This run uses the IHP SG13G2 PDK with a modified .lib file. The gates' delay, capacitance and power values were changed, so the results differ from those of the original IHP SG13G2. The other PDK files (.lef, .gds, wire RC) are unchanged.

==> src/rtl/mem_port_arbiter.sv <==
// Two-to-one arbiter sharing a single-ported memory between the instruction-fetch
// port and the load/store data port. It keeps one transaction in flight at a time.
// Data wins by default. A streak counter hands the slot to a waiting fetch after
// STREAK consecutive data grants. flush_i abandons or silences the pending fetch.
module mem_port_arbiter #(
    parameter int unsigned ADDR_WIDTH = 32,
    parameter int unsigned DATA_WIDTH = 32,
    parameter int unsigned BE_WIDTH   = 4,
    parameter int unsigned STREAK     = 4
) (
    input  logic                  clk,
    input  logic                  rst_n,

    // Instruction-fetch port
    input  logic                  i_req_i,
    input  logic [ADDR_WIDTH-1:0] i_addr_i,
    output logic                  i_gnt_o,
    output logic                  i_rvalid_o,
    output logic [DATA_WIDTH-1:0] i_rdata_o,
    input  logic                  flush_i,

    // Load/store data port
    input  logic                  d_req_i,
    input  logic                  d_wr_i,
    input  logic [ADDR_WIDTH-1:0] d_addr_i,
    input  logic [DATA_WIDTH-1:0] d_wdata_i,
    input  logic [BE_WIDTH-1:0]   d_be_i,
    output logic                  d_gnt_o,
    output logic                  d_rvalid_o,
    output logic [DATA_WIDTH-1:0] d_rdata_o,

    // Memory port
    output logic                  m_req_o,
    output logic                  m_wr_o,
    output logic [ADDR_WIDTH-1:0] m_addr_o,
    output logic [DATA_WIDTH-1:0] m_wdata_o,
    output logic [BE_WIDTH-1:0]   m_be_o,
    input  logic                  m_gnt_i,
    input  logic                  m_rvalid_i,
    input  logic [DATA_WIDTH-1:0] m_rdata_i
);

    localparam int unsigned StreakW = $clog2(STREAK + 1);
    localparam logic [StreakW-1:0] StreakMax = StreakW'(STREAK);

    typedef enum logic [1:0] {
        StIdle,
        StReq,
        StWait
    } state_e;

    state_e              state_q, state_d;
    logic                owner_q, owner_d;   // 0 = instr, 1 = data
    logic                drop_q, drop_d;     // outstanding fetch response to be discarded
    logic [StreakW-1:0]  streak_q, streak_d;

    logic in_req;
    logic in_wait;
    logic arb_en;
    logic force_instr;
    logic win_data;
    logic win_instr;
    logic rsp;

    assign in_req  = (state_q == StReq);
    assign in_wait = (state_q == StWait);
    assign rsp     = in_wait && m_rvalid_i;

    // Winner selection on the current cycle's request inputs
    always_comb begin
        force_instr = i_req_i && !flush_i && (streak_q == StreakMax);
        win_data    = d_req_i && !force_instr;
        win_instr   = !win_data && i_req_i && !flush_i;
    end

    // Next-state for FSM, owner and drop flag
    always_comb begin
        state_d = state_q;
        owner_d = owner_q;
        drop_d  = drop_q;
        arb_en  = 1'b0;

        unique case (state_q)
            StIdle: begin
                arb_en = 1'b1;
            end
            StReq: begin
                if (m_gnt_i) begin
                    state_d = StWait;
                    // Grant taken but the response belongs to a flushed stream
                    if (!owner_q && flush_i) begin
                        drop_d = 1'b1;
                    end
                end else if (!owner_q && flush_i) begin
                    state_d = StIdle;
                end
            end
            StWait: begin
                if (!owner_q && flush_i) begin
                    drop_d = 1'b1;
                end
                if (m_rvalid_i) begin
                    arb_en = 1'b1;
                    drop_d = 1'b0;
                end
            end
            default: begin
                state_d = StIdle;
            end
        endcase

        if (arb_en) begin
            if (win_data) begin
                state_d = StReq;
                owner_d = 1'b1;
            end else if (win_instr) begin
                state_d = StReq;
                owner_d = 1'b0;
            end else begin
                state_d = StIdle;
            end
        end
    end

    // Streak of data grants taken while a fetch is waiting
    always_comb begin
        streak_d = streak_q;
        if (i_gnt_o || !i_req_i) begin
            streak_d = '0;
        end else if (d_gnt_o && (streak_q != StreakMax)) begin
            streak_d = streak_q + StreakW'(1);
        end
    end

    // Grant/response qualification and memory-side muxing
    always_comb begin
        m_req_o    = in_req;
        i_gnt_o    = in_req && !owner_q && m_gnt_i;
        d_gnt_o    = in_req && owner_q && m_gnt_i;
        i_rvalid_o = rsp && !owner_q && !drop_q && !flush_i;
        d_rvalid_o = rsp && owner_q;
        i_rdata_o  = m_rdata_i;
        d_rdata_o  = m_rdata_i;

        if (owner_q) begin
            m_addr_o  = d_addr_i;
            m_wr_o    = d_wr_i;
            m_wdata_o = d_wdata_i;
            m_be_o    = d_be_i;
        end else begin
            m_addr_o  = i_addr_i;
            m_wr_o    = 1'b0;
            m_wdata_o = '0;
            m_be_o    = '1;
        end
    end

    // State registers
    always_ff @(posedge clk or negedge rst_n) begin
        if (!rst_n) begin
            state_q  <= StIdle;
            owner_q  <= 1'b0;
            drop_q   <= 1'b0;
            streak_q <= '0;
        end else begin
            state_q  <= state_d;
            owner_q  <= owner_d;
            drop_q   <= drop_d;
            streak_q <= streak_d;
        end
    end

endmodule
==> config.mk <==
export PLATFORM = ihp-sg13g2
export DESIGN_NAME = mem_port_arbiter
export DESIGN_NICKNAME = d
export VERILOG_FILES = /design/src/rtl/mem_port_arbiter.sv
export SDC_FILE = /design/constraint.sdc
export NUM_CORES = 1
export LEC_CHECK = 0
export BUFFER_PORTS_ARGS = -buffer_cell sg13g2_buf_2
export CAP_MARGIN = 20
export CORE_UTILIZATION = 31
export DETAILED_ROUTE_END_ITERATION = 16
export GPL_TIMING_DRIVEN = 0
export LIB_FILES = /design/modified/sg13g2_stdcell_typ_1p20V_25C.lib
export PLACE_DENSITY_LB_ADDON = 0.2
export SKIP_CTS_REPAIR_TIMING = 1
export SYNTH_ARGS = -nofsm -noshare
export SYNTH_HDL_FRONTEND = slang
export SYNTH_SLANG_ARGS = --single-unit
==> constraint.sdc <==
create_clock -name clk -period 1.1 [get_ports clk]
set_clock_uncertainty 0.1 [all_clocks]
set_input_delay 0.055 -clock clk [delete_from_list [all_inputs] [get_ports clk]]
set_output_delay 0.055 -clock clk [all_outputs]
set_load 0.005 [all_outputs]
==> ihp-sg13g2_excerpts/config.mk <==
# From ihp-sg13g2/config.mk (excerpt)
# A value set with ?= is a default, which the design's own settings replace.
export DONT_USE_CELLS += \
sg13g2_lgcp_1 \
sg13g2_sighold \
sg13g2_slgcp_1 \
sg13g2_dfrbp_2
export IO_PLACER_V ?= Metal2
export IO_PLACER_H ?= Metal3
export CORE_MARGIN ?= 17.5
export PLACE_DENSITY ?= 0.65
export MIN_ROUTING_LAYER    ?= Metal2
export MAX_ROUTING_LAYER    ?= Metal5
==> ihp-sg13g2_excerpts/tech.lef <==
# From ihp-sg13g2/lef/sg13g2_tech.lef (excerpt)
LAYER Metal2
  TYPE ROUTING ;
  DIRECTION VERTICAL ;
  PITCH 0.48 ;
  WIDTH 0.20 ;
END Metal2
LAYER Metal3
  TYPE ROUTING ;
  DIRECTION HORIZONTAL ;
  PITCH 0.42 ;
  WIDTH 0.20 ;
END Metal3
LAYER Metal4
  TYPE ROUTING ;
  DIRECTION VERTICAL ;
  PITCH 0.48 ;
  WIDTH 0.20 ;
END Metal4
LAYER Metal5
  TYPE ROUTING ;
  DIRECTION HORIZONTAL ;
  PITCH 0.42 ;
  WIDTH 0.20 ;
END Metal5
# From ihp-sg13g2/lef/sg13g2_stdcell.lef (excerpt)
SITE CoreSite
  CLASS CORE ;
  SIZE 0.48 BY 3.78 ;
END CoreSite
==> ihp-sg13g2_excerpts/setRC.tcl <==
# From ihp-sg13g2/setRC.tcl (excerpt)
# Resistance in kohm and capacitance in pF, per um of wire. Final timing uses extracted values instead.
set_layer_rc -layer Metal2 -resistance 2.53519E-03 -capacitance 1.69121E-04
set_layer_rc -layer Metal3 -resistance 1.54329E-03 -capacitance 1.82832E-04
set_layer_rc -layer Metal4 -resistance 6.31424E-04 -capacitance 1.66454E-04
set_layer_rc -layer Metal5 -resistance 6.84051E-04 -capacitance 8.57431E-05
set_wire_rc -signal -resistance 2.07259E-03 -capacitance 1.73072E-04
set_wire_rc -clock -resistance 2.48603E-03 -capacitance 1.44812E-04
==> ihp-sg13g2_excerpts/modified/cells.lib <==
/* modified .lib (not the original values) */
/* Excerpt of the modified library that the flow read. It holds, for a selection of cell families,
   the type with the most instances after synthesis (run 1). It also covers part of the worst setup
   path after synthesis (run 1). Delay tables are given for some arcs of that path, cut to the rows
   and columns near its slews and loads. The other tables are samples, cut to their first index
   points. Other cells, attributes and tables are omitted. */
/* /design/modified/sg13g2_stdcell_typ_1p20V_25C.lib (modified) */
library (sg13g2_stdcell_typ_1p20V_25C) {
  delay_model : table_lookup;
  capacitive_load_unit (1,pf);
  leakage_power_unit : "1pW";
  time_unit : "1ns";
  voltage_unit : "1V";
  nom_voltage : 1.2;
  power_lut_template (POWER_7x7ds1) {
    variable_1 : input_transition_time;
    variable_2 : total_output_net_capacitance;
  }
  lu_table_template (TIMING_DELAY_7x7ds1) {
    variable_1 : input_net_transition;
    variable_2 : total_output_net_capacitance;
  }
  power_lut_template (passive_POWER_7x1ds1) {
    variable_1 : input_transition_time;
  }
  cell (sg13g2_a22oi_1) {
    area : 10.8486;
    cell_leakage_power : 108.315;
    pin (Y) {
      direction : "output";
      function : "!((A1*A2)+(B1*B2))";
      timing () {
        related_pin : "A1";
        timing_sense : negative_unate;
        timing_type : combinational;
        cell_rise (TIMING_DELAY_7x7ds1) {
          index_1 ("0.0186, 0.0966");
          index_2 ("0.001, 0.0234, 0.039");
          values ( \
            "0.0665126, 0.228226, 0.339161", \
            "0.100894, 0.269193, 0.380587" \
          );
        }
      }
    }
    pin (A1) {
      direction : "input";
      capacitance : 0.00316568;
    }
    pin (A2) {
      direction : "input";
      capacitance : 0.0031576;
    }
    pin (B1) {
      direction : "input";
      capacitance : 0.00309863;
    }
    pin (B2) {
      direction : "input";
      capacitance : 0.0030757;
    }
  }
  cell (sg13g2_and2_1) {
    area : 9.072;
    cell_leakage_power : 59.1723;
    pin (X) {
      direction : "output";
      function : "(A*B)";
      timing () {
        related_pin : "A";
        timing_sense : positive_unate;
        timing_type : combinational;
        cell_rise (TIMING_DELAY_7x7ds1) {
          index_1 ("0.0186, 0.0966, 0.174");
          index_2 ("0.001, 0.0234, 0.039");
          values ( \
            "0.0709383, 0.144538, 0.1913", \
            "0.105381, 0.180022, 0.226703", \
            "0.127984, 0.203509, 0.250431" \
          );
        }
      }
    }
    pin (A) {
      direction : "input";
      capacitance : 0.0032799;
    }
    pin (B) {
      direction : "input";
      capacitance : 0.00327159;
    }
  }
  cell (sg13g2_buf_1) {
    area : 7.2576;
    cell_leakage_power : 47.4363;
    pin (X) {
      direction : "output";
      function : "A";
      internal_power () {
        related_pin : "A";
        rise_power (POWER_7x7ds1) {
          index_1 ("0.0186, 0.0966");
          index_2 ("0.001, 0.0234, 0.039");
          values ( \
            "0.00320008, 0.00342968, 0.00342378", \
            "0.00304811, 0.0032363, 0.00327931" \
          );
        }
      }
    }
    pin (A) {
      direction : "input";
      capacitance : 0.00233129;
    }
  }
  cell (sg13g2_buf_4) {
    area : 14.5152;
    pin (X) {
      direction : "output";
      function : "A";
      timing () {
        related_pin : "A";
        timing_sense : positive_unate;
        timing_type : combinational;
        cell_fall (TIMING_DELAY_7x7ds1) {
          index_1 ("0.0186, 0.0966, 0.174");
          index_2 ("0.001, 0.0936");
          values ( \
            "0.0611957, 0.124113", \
            "0.0978482, 0.161754", \
            "0.122034, 0.187985" \
          );
        }
      }
    }
    pin (A) {
      direction : "input";
      capacitance : 0.00381321;
    }
  }
  cell (sg13g2_dfrbpq_1) {
    area : 48.9888;
    cell_leakage_power : 250.153;
    pin (Q) {
      direction : "output";
      function : "IQ";
      timing () {
        related_pin : "CLK";
        timing_sense : non_unate;
        timing_type : rising_edge;
        cell_rise (TIMING_DELAY_7x7ds1) {
          index_1 ("0.0186, 0.0966");
          index_2 ("0.001, 0.0234");
          values ( \
            "0.117234, 0.166167", \
            "0.145412, 0.194776" \
          );
        }
      }
    }
    pin (CLK) {
      direction : "input";
      capacitance : 0.00285277;
      internal_power () {
        rise_power (passive_POWER_7x1ds1) {
          index_1 ("0.0186, 0.0966, 0.174");
          values ( \
            "0.00618621, 0.00596988, 0.00598466" \
          );
        }
      }
    }
    pin (D) {
      direction : "input";
      capacitance : 0.00146221;
    }
    pin (RESET_B) {
      direction : "input";
      capacitance : 0.00523926;
    }
    ff (IQ,IQN) {
      clear : "RESET_B'";
      clocked_on : "CLK";
      next_state : "D";
    }
  }
  cell (sg13g2_inv_1) {
    area : 5.4432;
    cell_leakage_power : 48.5125;
    pin (Y) {
      direction : "output";
      function : "!(A)";
      timing () {
        related_pin : "A";
        timing_sense : negative_unate;
        timing_type : combinational;
        cell_rise (TIMING_DELAY_7x7ds1) {
          index_1 ("0.0186, 0.0966, 0.174");
          index_2 ("0.001, 0.0234");
          values ( \
            "0.0189195, 0.0781051", \
            "0.0366467, 0.117189", \
            "0.0455026, 0.148148" \
          );
        }
      }
    }
    pin (A) {
      direction : "input";
      capacitance : 0.0031542;
    }
  }
  cell (sg13g2_mux2_1) {
    area : 18.144;
    cell_leakage_power : 123.169;
    pin (X) {
      direction : "output";
      function : "(!S*A0)+(S*A1)";
      timing () {
        related_pin : "A0";
        timing_sense : positive_unate;
        timing_type : combinational;
        cell_rise (TIMING_DELAY_7x7ds1) {
          index_1 ("0.0186, 0.0966");
          index_2 ("0.001, 0.0234, 0.039");
          values ( \
            "0.0894269, 0.169364, 0.21961", \
            "0.129626, 0.209939, 0.260294" \
          );
        }
      }
      internal_power () {
        related_pin : "S";
        rise_power (POWER_7x7ds1) {
          index_1 ("0.0186, 0.0966, 0.174");
          index_2 ("0.001, 0.0234, 0.039");
          values ( \
            "0.00735218, 0.00766047, 0.00768274", \
            "0.0072782, 0.00757085, 0.00761816", \
            "0.00725293, 0.00748823, 0.00753813" \
          );
        }
      }
    }
    pin (A0) {
      direction : "input";
      capacitance : 0.00342008;
    }
    pin (A1) {
      direction : "input";
      capacitance : 0.00354807;
    }
    pin (S) {
      direction : "input";
      capacitance : 0.00621188;
    }
  }
  cell (sg13g2_nand2b_1) {
    area : 9.072;
    cell_leakage_power : 79.7432;
    pin (Y) {
      direction : "output";
      function : "!(!A_N*B)";
    }
    pin (A_N) {
      direction : "input";
      capacitance : 0.00210765;
    }
    pin (B) {
      direction : "input";
      capacitance : 0.00284385;
    }
  }
  cell (sg13g2_nand3b_1) {
    area : 12.7008;
    pin (Y) {
      direction : "output";
      function : "!(!A_N*B*C)";
      timing () {
        related_pin : "C";
        timing_sense : negative_unate;
        timing_type : combinational;
        cell_fall (TIMING_DELAY_7x7ds1) {
          index_1 ("0.0186, 0.0966");
          index_2 ("0.001, 0.0234");
          values ( \
            "0.0511995, 0.166864", \
            "0.0724384, 0.192908" \
          );
        }
      }
    }
    pin (A_N) {
      direction : "input";
      capacitance : 0.00208921;
    }
    pin (B) {
      direction : "input";
      capacitance : 0.0027947;
    }
    pin (C) {
      direction : "input";
      capacitance : 0.00281045;
    }
  }
  cell (sg13g2_nor2b_1) {
    area : 9.072;
    cell_leakage_power : 101.601;
    pin (Y) {
      direction : "output";
      function : "!(A+!B_N)";
      timing () {
        related_pin : "A";
        timing_sense : negative_unate;
        timing_type : combinational;
        cell_rise (TIMING_DELAY_7x7ds1) {
          index_1 ("0.0186, 0.0966");
          index_2 ("0.001, 0.0234");
          values ( \
            "0.0395606, 0.188259", \
            "0.0652446, 0.227763" \
          );
        }
      }
    }
    pin (A) {
      direction : "input";
      capacitance : 0.00368358;
    }
    pin (B_N) {
      direction : "input";
      capacitance : 0.00285507;
    }
  }
  cell (sg13g2_o21ai_1) {
    area : 9.072;
    cell_leakage_power : 53.1888;
    pin (Y) {
      direction : "output";
      function : "!((A1+A2)*B1)";
      timing () {
        related_pin : "A1";
        timing_sense : negative_unate;
        timing_type : combinational;
        cell_rise (TIMING_DELAY_7x7ds1) {
          index_1 ("0.0186, 0.0966");
          index_2 ("0.001, 0.0234, 0.039");
          values ( \
            "0.0935781, 0.313078, 0.463378", \
            "0.133488, 0.358445, 0.509141" \
          );
        }
      }
    }
    pin (A1) {
      direction : "input";
      capacitance : 0.00458531;
    }
    pin (A2) {
      direction : "input";
      capacitance : 0.00454322;
    }
    pin (B1) {
      direction : "input";
      capacitance : 0.0043651;
    }
  }
  cell (sg13g2_or2_1) {
    area : 9.072;
    pin (X) {
      direction : "output";
      function : "(A+B)";
      timing () {
        related_pin : "B";
        timing_sense : positive_unate;
        timing_type : combinational;
        cell_fall (TIMING_DELAY_7x7ds1) {
          index_1 ("0.0186, 0.0966, 0.174");
          index_2 ("0.001, 0.0234, 0.039");
          values ( \
            "0.0911773, 0.159843, 0.19785", \
            "0.125056, 0.194638, 0.23299", \
            "0.149084, 0.220272, 0.258871" \
          );
        }
      }
    }
    pin (A) {
      direction : "input";
      capacitance : 0.00229594;
    }
    pin (B) {
      direction : "input";
      capacitance : 0.00213632;
    }
  }
  cell (sg13g2_or4_1) {
    area : 14.5152;
    cell_leakage_power : 90.5996;
    pin (X) {
      direction : "output";
      function : "(A+B+C+D)";
    }
    pin (A) {
      direction : "input";
      capacitance : 0.0024067;
    }
    pin (B) {
      direction : "input";
      capacitance : 0.00232235;
    }
    pin (C) {
      direction : "input";
      capacitance : 0.00229188;
    }
    pin (D) {
      direction : "input";
      capacitance : 0.00221553;
    }
  }
}
The following results are with the modified .lib, not the original.
### Cells and area after synthesis (run 1), for the excerpt's cell types

Instances and area
* buf_1: number 64, area of all instances 464.5 um^2
* and2_1: number 33, area of all instances 299.4 um^2
* mux2_1: number 32, area of all instances 580.6 um^2
* nand2b_1: number 8, area of all instances 72.6 um^2
* dfrbpq_1: number 7, area of all instances 342.9 um^2
* inv_1: number 6, area of all instances 32.7 um^2
* buf_4: number 4, area of all instances 58.1 um^2
* o21ai_1: number 4, area of all instances 36.3 um^2
* or4_1: number 2, area of all instances 29.0 um^2
* nand3b_1: number 2, area of all instances 25.4 um^2
* a22oi_1: number 2, area of all instances 21.7 um^2
* nor2b_1: number 2, area of all instances 18.1 um^2
* or2_1: number 1, area of all instances 9.1 um^2
* other types (10): number 25, area of all instances 274.0 um^2
* all cells: number 192, area of all instances 2264.3 um^2

### Slew, load and delay along the worst setup path after synthesis (run 1)

OpenSTA, ideal clock, no wires.

* path kind: reg2reg
* launch clock arrival: 0.0000 ns

Arcs
* dfrbpq_1: pins CLK->Q, edge in and out rise->rise, input transition 0.0000 ns, fanout 6, load 0.0196 pF, arc delay 0.1512 ns, arrival at the output 0.1512 ns
* nand3b_1: pins C->Y, edge in and out rise->fall, input transition 0.0666 ns, fanout 1, load 0.0036 pF, arc delay 0.0783 ns, arrival at the output 0.2295 ns
* buf_4: pins A->X, edge in and out fall->fall, input transition 0.0515 ns, fanout 9, load 0.0253 pF, arc delay 0.0933 ns, arrival at the output 0.3228 ns
* or2_1: pins B->X, edge in and out fall->fall, input transition 0.0343 ns, fanout 2, load 0.0076 pF, arc delay 0.1182 ns, arrival at the output 0.4409 ns
* o21ai_1: pins A1->Y, edge in and out fall->rise, input transition 0.0438 ns, fanout 1, load 0.0014 pF, arc delay 0.1109 ns, arrival at the output 0.5518 ns

* arrival time: 0.5518 ns
* required time: 0.8987 ns
* slack: 0.3469 ns

The following results are with the modified .lib, not the original.
==> results of run 1 <==
-- area by class of cell --
cell class,count,area [um2],area share [%]
sequential,7,347,7.34
clock inverter,1,5.44,0.115
timing repair buffer,258,2410,51.0
multi-input combinational,105,1280,27.1
inverter,6,32.7,0.692
buffer,73,606,12.8
clock buffer,3,43.5,0.922
-- layer usage --
layer	up-vias	share of wire (%)
Metal1	1090	-
Metal2	914	54
Metal3	42	44
Metal4	0	1.7
Metal5	-	0
-- sequential cells by signal, indices dropped and copies added, names as in the netlist --
register  cells
owner_q       1
streak_q      3
state_q       2
drop_q        1
-- cells in the final DEF, fill, tap and decap left out, types with 4 or more instances in the layout --
cell / Yosys / routed
and2_1: 33 / 33
buf_1: 64 / 66
buf_2: 3 / 253
buf_4: 4 / 6
buf_8: 3 / 7
dfrbpq_1: 7 / 5
inv_1: 6 / 7
mux2_1: 32 / 32
nand2_1: 4 / 4
nand2b_1: 8 / 8
nand3_1: 7 / 7
o21ai_1: 4 / 4
-- kinds of logic after synthesis --
group | Yosys count
buffers and inverters | 80
AND/OR/NAND/NOR | 65
multiplexers | 32
AO/OA/AOI/OAI | 8
flip-flops | 7
-- critical path, cell delays in order (launching register included) --
cell,delay (ps)
dfrbpq_2,150
buf_8,70
buf_8,80
buf_8,70
buf_8,80
mux2_1,180
buf_2,90
-- report_power, final --
part | switching, mW | internal (mW)
logic | 0.859 | 0.836
clock network | 0.0630 | 0.0572
registers | 0.0605 | 0.261
-- how the worst max path moves through the flow --
stage,startpoint,end,slack [ps],cells past startpoint
after floorplan,state_q[0],streak_q[0],350,4
after global placement,owner_q,i_rvalid_o,270,5
after detailed placement,owner_q,m_addr_o[14],-240,7
after CTS,owner_q,m_addr_o[14],-420,7
after global routing,state_q[1],d_gnt_o,3,6
final,owner_q,m_addr_o[13],60,6
-- cells in the mapped netlist (all sizes together) --
| master | number |
|---|---|
| nand4 | 2 |
| and4 | 1 |
| nand2 | 4 |
| a21o | 1 |
| nand3b | 2 |
| or2 | 1 |
| buf | 74 |
| nor2 | 2 |
| and2 | 33 |
| nand3 | 7 |
| a21oi | 1 |
| a22oi | 2 |
| nor4 | 1 |
| dfrbpq | 7 |
| nor2b | 2 |
| mux2 | 32 |
| nand2b | 8 |
| or4 | 2 |
| inv | 6 |
| o21ai | 4 |
-- stage by stage --
stage | setup TNS [ps] | worst slack, ps
finish | 0 | 60.3
global route | 0 | 2.96
CTS | -14970 | -421
detailed placement | -5210 | -242
global placement | 0 | 267
floorplan | 0 | 347
==> impl_metrics.ini, run 1 <==
[run_status]
outcome = finished, final reports clean

[timing]
setup_viol = 0
hold_viol = 0
min_period_over_period_pct = 94.5
clock.fmax_mhz = 962
drv_fanout = 0
maxSlewHeadroom_pct = 94.7
maxSlewViolCount = 0
hold_slack_ps = 10.3
final.min_clock_period_ps = 1040
rsz0062_at_grt = false
worst_pin_slew_ps = 132

[global_routing]
track_usage_pct = 10.4
grt_util_metal2_pct = 26.0
gr-usage-metal3_pct = 16.6
overflow = 0
antenna_found_initial = 0
grt.busiest_layer = Metal2
use_metal4_pct = 0.0330
grt_first_pass_wirelength_um = 16200
grt_max_degree = 9
grt_pass1_vias = 2004

[cts]
h-tree-depth = 1
clock_path_buffers = 2
clkTransAtPathRegs_ps = 40
cts-root-buf = buf_4
cts_buffers = 3
cts_tree = done
clk_latency_ps = 160
clkSinkCount = 7

[critical_path]
cp.required_ps = 940
r2r_start = state_q[1]
end_kind = primary output
rrSetupSlack_ps = 160
cp.arrival_ps = 880
reg2reg_to = streak_q[0]
reg2reg_depth = 5
start_kind = flop
cp_max_fo = 8
critPathKind = flop to primary output

[synth]
synth-simple-area-share_pct = 26.8
synth_compound_area_share_pct = 3.52
avgSynthCellArea_um2 = 11.8
synth_mux_area_share_pct = 25.6
yosysTopAreaCell = mux2_1
synth.distinct_cells = 23
syn_inst = 192
synth_seq_cells = 7
synth_nets = 332
synthXorXnorAreaFrac_pct = 0
yosys-top-cells-area = mux2_1, buf_1, dfrbpq_1, and2_1, nand2b_1
synthesis.area_um2 = 2260
seq_area_frac_synth_pct = 15.1
synth_top_cell_area_share_pct = 25.6
yosys_warnings = 1
synth_comb_area_leader = buffers and inverters

[placed_design]
placed_cell_area_um2 = 4560
place_congestion = 0.609
port_buffers = 245
hpwl_um = 11400
dp.cells = 447

[routing]
via_count = 2046
dr_wl_metal4_um = 214
drtAntennaViolNets = 0
routed_wl_um = 12400
wire_per_inst_um = 27.3
metal2_length_um = 6660
route.detailed.drc = 0
initialDrtViolationCount = 172
wl_metal3_um = 5500
viasPerCell = 4.52
drtPass1Iterations = 4

[power]
power_density_nw_per_um2 = 452
ir_drop_uv = 4280
total_power_mw = 2.14
power_leakage_nw = 88.4

[layout]
instances_no_fill = 453
area_growth_pct = 109
fin_nets = 594
fin_area_um2 = 4720
antenna_cells = 0
nFillCells = 381
drive_above_1_share_pct = 59.4
final_util_pct = 66.8

[hold_path]
min_path_type = primary input to async pin

[floorplan]
die_area_um2 = 14500
n_tap_cell = 0
die_y_um = 120
rows = 22
core_um2 = 7070
ios = 278
start_util_pct = 32.0
die_width_um = 120

[flow_run]
maxCapViolations = 0
(Power assumes the default switching activity.)
==> run 2, diff against run 1 <==
==> constraint.sdc (replaced) <==
create_clock -name clk -period 1.2 [get_ports clk]
set_clock_uncertainty 0.1 [all_clocks]
set_input_delay 0.06 -clock clk [delete_from_list [all_inputs] [get_ports clk]]
set_output_delay 0.06 -clock clk [all_outputs]
set_load 0.005 [all_outputs]
The following results are with the modified .lib, not the original.
==> run 2 against run 1 <==
  * The flow now finishes with violations (negative hold slack)
  * Design area fell by 0.50%
  * Final cell count decreased by 0.22%
  * Die area is the same
  * Sequential power is 11% lower
  * Setup slack improved by 20 ps
  * Clock power is 8% lower
  * Critical path type unchanged
  * Largest power group unchanged
==> impl_metrics.ini, run 2 (synthesis gave the netlist of run 1 again) <==
[routing]
drtPass1Iterations = 4
initialDrtViolationCount = 181
wire_per_inst_um = 27.3
viasPerCell = 4.50
routed_wl_um = 12300
via_count = 2034
route.detailed.drc = 0
drtAntennaViolNets = 0

[layout]
area_growth_pct = 108
nFillCells = 383
largestRegisters = streak_q x3, state_q x2
multi_input_area_um2 = 1280
final_cell_mix = buf_2, buf_1, and2_1
fin_nets = 593
drive_above_1_share_pct = 59.1
regMostFlops = streak_q
antenna_cells = 0
regArea_um2 = 343
mostFrequentLayoutCell = buf_2
largest_register_ffs = 3
final_util_pct = 66.5

[placed_design]
hpwl_um = 11400
port_buffers = 245
pre_cts_ws_ps = -147
place_congestion = 0.609

[critical_path]
path_cells = buf_4, buf_8, buf_8, buf_8, buf_8, mux2_1, buf_2
r2r_start = state_q[0]
cp_max_fo = 8
cp.arrival_ps = 960
cp_slowest_cell = mux2_1
reg2reg_to = streak_q[0]
start_kind = flop
critPathKind = flop to primary output
critPathMostFrequentCell = buf_8
rrSetupSlack_ps = 190
end_kind = primary output
slowest_delay_ps = 180
cp.required_ps = 1040
reg2reg_depth = 5

[timing]
hold_slack_ps = -11.3
setup_viol = 0
maxSlewViolCount = 0
tns_ps = 0
final.min_clock_period_ps = 1120
clock.fmax_mhz = 893
fin_ws_ps = 79.8
min_period_over_period_pct = 93.4
maxSlewHeadroom_pct = 94.0
rsz0062_at_grt = false
drv_fanout = 0
hold_viol = 1
worst_pin_slew_ps = 151

[floorplan]
die_area_um2 = 14500
ios = 278
rows = 22
n_tap_cell = 0
die_width_um = 120
core_um2 = 7070
start_util_pct = 32.0
die_y_um = 120

[global_routing]
grt_pass1_vias = 2004
use_metal4_pct = 0.0330
grt_first_pass_wirelength_um = 16200
gr-usage-metal3_pct = 16.6
track_usage_pct = 10.4
grt_max_degree = 9
overflow = 0
antenna_found_initial = 0
grt.busiest_layer = Metal2
grt_util_metal2_pct = 26.0

[flow_run]
maxCapViolations = 0

[cts]
clkTransAtPathRegs_ps = 30
h-tree-depth = 1
clkSinkCount = 7
clock_path_buffers = 2
cts_buffers = 3
cts_tree = done
cts-root-buf = buf_4
clk_latency_ps = 160

[hold_path]
min_path_type = primary input to flop
hold_end = streak_q[1]
holdCritStartpoint = i_req_i
hold_depth = 3

[power]
power_density_nw_per_um2 = 414
ir_drop_uv = 5720
power_leakage_nw = 88.7

[run_status]
violations = negative hold slack
outcome = finished with violations
==> run 2: cell types whose count changed in the layout (fill, tap and decap cells not counted), sizes merged <==
cell and delta:
dlygate4sd3 -1
==> run 2: layout make-up <==
| type | count | area share [%] |
|---|---|---|
| timing repair buffer | 256 | 50.5 |
| multi-input combinational | 105 | 27.2 |
| buffer | 74 | 13.2 |
| sequential | 7 | 7.30 |
| clock buffer | 3 | 0.927 |
| inverter | 6 | 0.695 |
| clock inverter | 1 | 0.116 |
==> run 2: power breakdown <==
group	total, mW	switching (mW)	internal (mW)
sequential	0.285	0.0485	0.236
clock	0.110	0.0578	0.0524
combinational	1.55	0.790	0.761
==> run 2: metrics by stage <==
step | power, mW | cell area, um2 | cells | hold slack [ps]
finish | 1.95 | 4700 | 452 | -11.3
global placement | 1.71 | 4490 | 437 | 120
global route | 2.13 | 4700 | 452 | 4.27
CTS | 1.89 | 4610 | 451 | -51.8
floorplan | 1.11 | 2260 | 192 | 32.8
detailed placement | 1.77 | 4560 | 447 | 118
==> run 2: layer usage <==
| metal | up-vias | part of all wire (%) | wire length [um] |
|---|---|---|---|
| Metal1 | 1090 | - | - |
| Metal2 | 906 | 54 | 6640 |
| Metal3 | 38 | 45 | 5520 |
| Metal4 | 0 | 1.5 | 181 |
| Metal5 | - | 0 | 0 |
==> run 2: how the worst max path moves through the flow <==
stage	from	end	slack, ps	depth (start not counted)
after floorplan	state_q[0]	streak_q[0]	450	4
after global placement	owner_q	i_rvalid_o	360	5
after detailed placement	owner_q	m_addr_o[14]	-150	7
after CTS	owner_q	m_addr_o[14]	-330	7
after global routing	owner_q	i_rvalid_o	20	7
final	owner_q	m_addr_o[13]	80	7
==> run 2: critical path: cells and delay by family (launching register included) <==
family | cells | cell delay, ps
buffers and inverters | 6 | 480
multiplexers | 1 | 180
flip-flops | 1 | 130
==> run 3, diff against run 2 <==
--- a/config.mk
+++ b/config.mk
@@ -7,6 +7,7 @@
 export LEC_CHECK = 0
 export BUFFER_PORTS_ARGS = -buffer_cell sg13g2_buf_2
 export CAP_MARGIN = 20
+export CORE_MARGIN = 20
 export CORE_UTILIZATION = 31
 export DETAILED_ROUTE_END_ITERATION = 16
 export GPL_TIMING_DRIVEN = 0
The following results are with the modified .lib, not the original.
==> run 3 against run 2 <==
  * The flow now finishes without violations
  * Clock-buffer cell count is the same
  * Combinational power is essentially flat
  * Via count shrank 0.79%
  * Flip-flop and latch count is the same
  * Final cell count grew 0.22%
  * Power grew 0.64%
  * Die area grew 8.5%
  * Critical path depth is the same
  * Maximum frequency shrank 1.5%
  * Register-to-register slack is essentially flat
  * Routed wire length grew 11%
  * Largest cell class unchanged
==> impl_metrics.ini, run 3 (synthesis gave the netlist of run 1 again) <==
[timing]
hold_slack_ps = 12.5
drv_fanout = 0
fin_ws_ps = 63.1
maxSlewViolCount = 0
worst_pin_slew_ps = 155
maxSlewHeadroom_pct = 93.8
min_period_over_period_pct = 94.7
rsz0062_at_grt = false
final.min_clock_period_ps = 1140
tns_ps = 0
clock.fmax_mhz = 880
hold_viol = 0
setup_viol = 0

[critical_path]
reg2reg_depth = 5
cp.arrival_ps = 980
end_kind = primary output
path_cells = buf_4, buf_8, buf_8, buf_2, buf_1, and2_1, buf_2
slowest_delay_ps = 160
critPathKind = flop to primary output
start_kind = flop
cp_slowest_cell = buf_1
cp_max_fo = 8
cp-startpoint = owner_q
r2r_start = state_q[0]
cp.required_ps = 1040

[floorplan]
core_um2 = 6740
n_tap_cell = 0
die_width_um = 125
start_util_pct = 33.6
ios = 278
die_y_um = 125
rows = 21
die_area_um2 = 15700

[layout]
antenna_cells = 0
regMostFlops = streak_q
area_growth_pct = 108
final_util_pct = 69.8
fin_area_um2 = 4710
final_cell_mix = buf_2, buf_1, and2_1
largest_register_ffs = 3
nFillCells = 365
largestRegisters = streak_q x3, state_q x2
mostFrequentLayoutCell = buf_2
instances_no_fill = 453
drive_above_1_share_pct = 58.5
fin_nets = 594

[cts]
clkSinkCount = 7
cts_tree = done
cts_buffers = 3
cts-root-buf = buf_4
clk_latency_ps = 160
clkTransAtPathRegs_ps = 40
h-tree-depth = 1
clock_path_buffers = 2

[global_routing]
overflow = 0
track_usage_pct = 10.9
grt_first_pass_wirelength_um = 17800
grt_max_degree = 9
antenna_found_initial = 0
grt_pass1_vias = 1979

[routing]
drtPass1Iterations = 4
via_count = 2018
initialDrtViolationCount = 126
viasPerCell = 4.45
routed_wl_um = 13700
wire_per_inst_um = 30.3
drtAntennaViolNets = 0
route.detailed.drc = 0

[placed_design]
hpwl_um = 12800
place_congestion = 0.673
port_buffers = 245
placed_cell_area_um2 = 4560
dp.cells = 447
pre_cts_ws_ps = -154

[power]
total_power_mw = 1.96
power_leakage_nw = 78.9
ir_drop_uv = 3720
power_density_nw_per_um2 = 416

[flow_run]
maxCapViolations = 0

[run_status]
outcome = finished, final reports clean

[hold_path]
min_path_type = primary input to async pin
-- run 3: layer usage --
metal	vias up	track usage, %	routed length (um)
Metal5	-	0	0
Metal4	0	0	161
Metal3	26	17.2	6120
Metal2	897	27.7	7440
Metal1	1095	-	-
-- run 3: report_power, final --
part	total (mW)	switching (mW)	internal [mW]
Sequential	0.283	0.0469	0.236
Clock	0.110	0.0579	0.0524
Combinational	1.57	0.810	0.755
Total	1.96	0.915	1.04
-- run 3: final cells by class --
| cell class | instances | area, um2 | share of cell area (%) |
|---|---|---|---|
| repair buffers | 257 | 2380 | 50.6 |
| multi-input cells | 105 | 1280 | 27.2 |
| plain buffers | 74 | 621 | 13.2 |
| flip-flops and latches | 7 | 343 | 7.29 |
| clock buffers | 3 | 43.5 | 0.925 |
| inverters | 6 | 32.7 | 0.694 |
| clock inverters | 1 | 5.44 | 0.116 |
-- run 3: final timing paths --
kind | endpoint | slack (ps)
setup / recovery | m_wdata_o[25] | 60
hold / removal | state_q[0] | 10
min in group clk | state_q[0] | 20
max in group asynchronous | owner_q | 970
setup reg to reg | streak_q[0] | 200
hold reg to reg | drop_q | 160
-- run 3: worst max-delay path, delay by kind of cell (launching register included) --
kind / cells / cell delay [ps]
buffers and inverters: 6 / 560
flip-flops: 1 / 130
AND/OR/NAND/NOR: 1 / 140
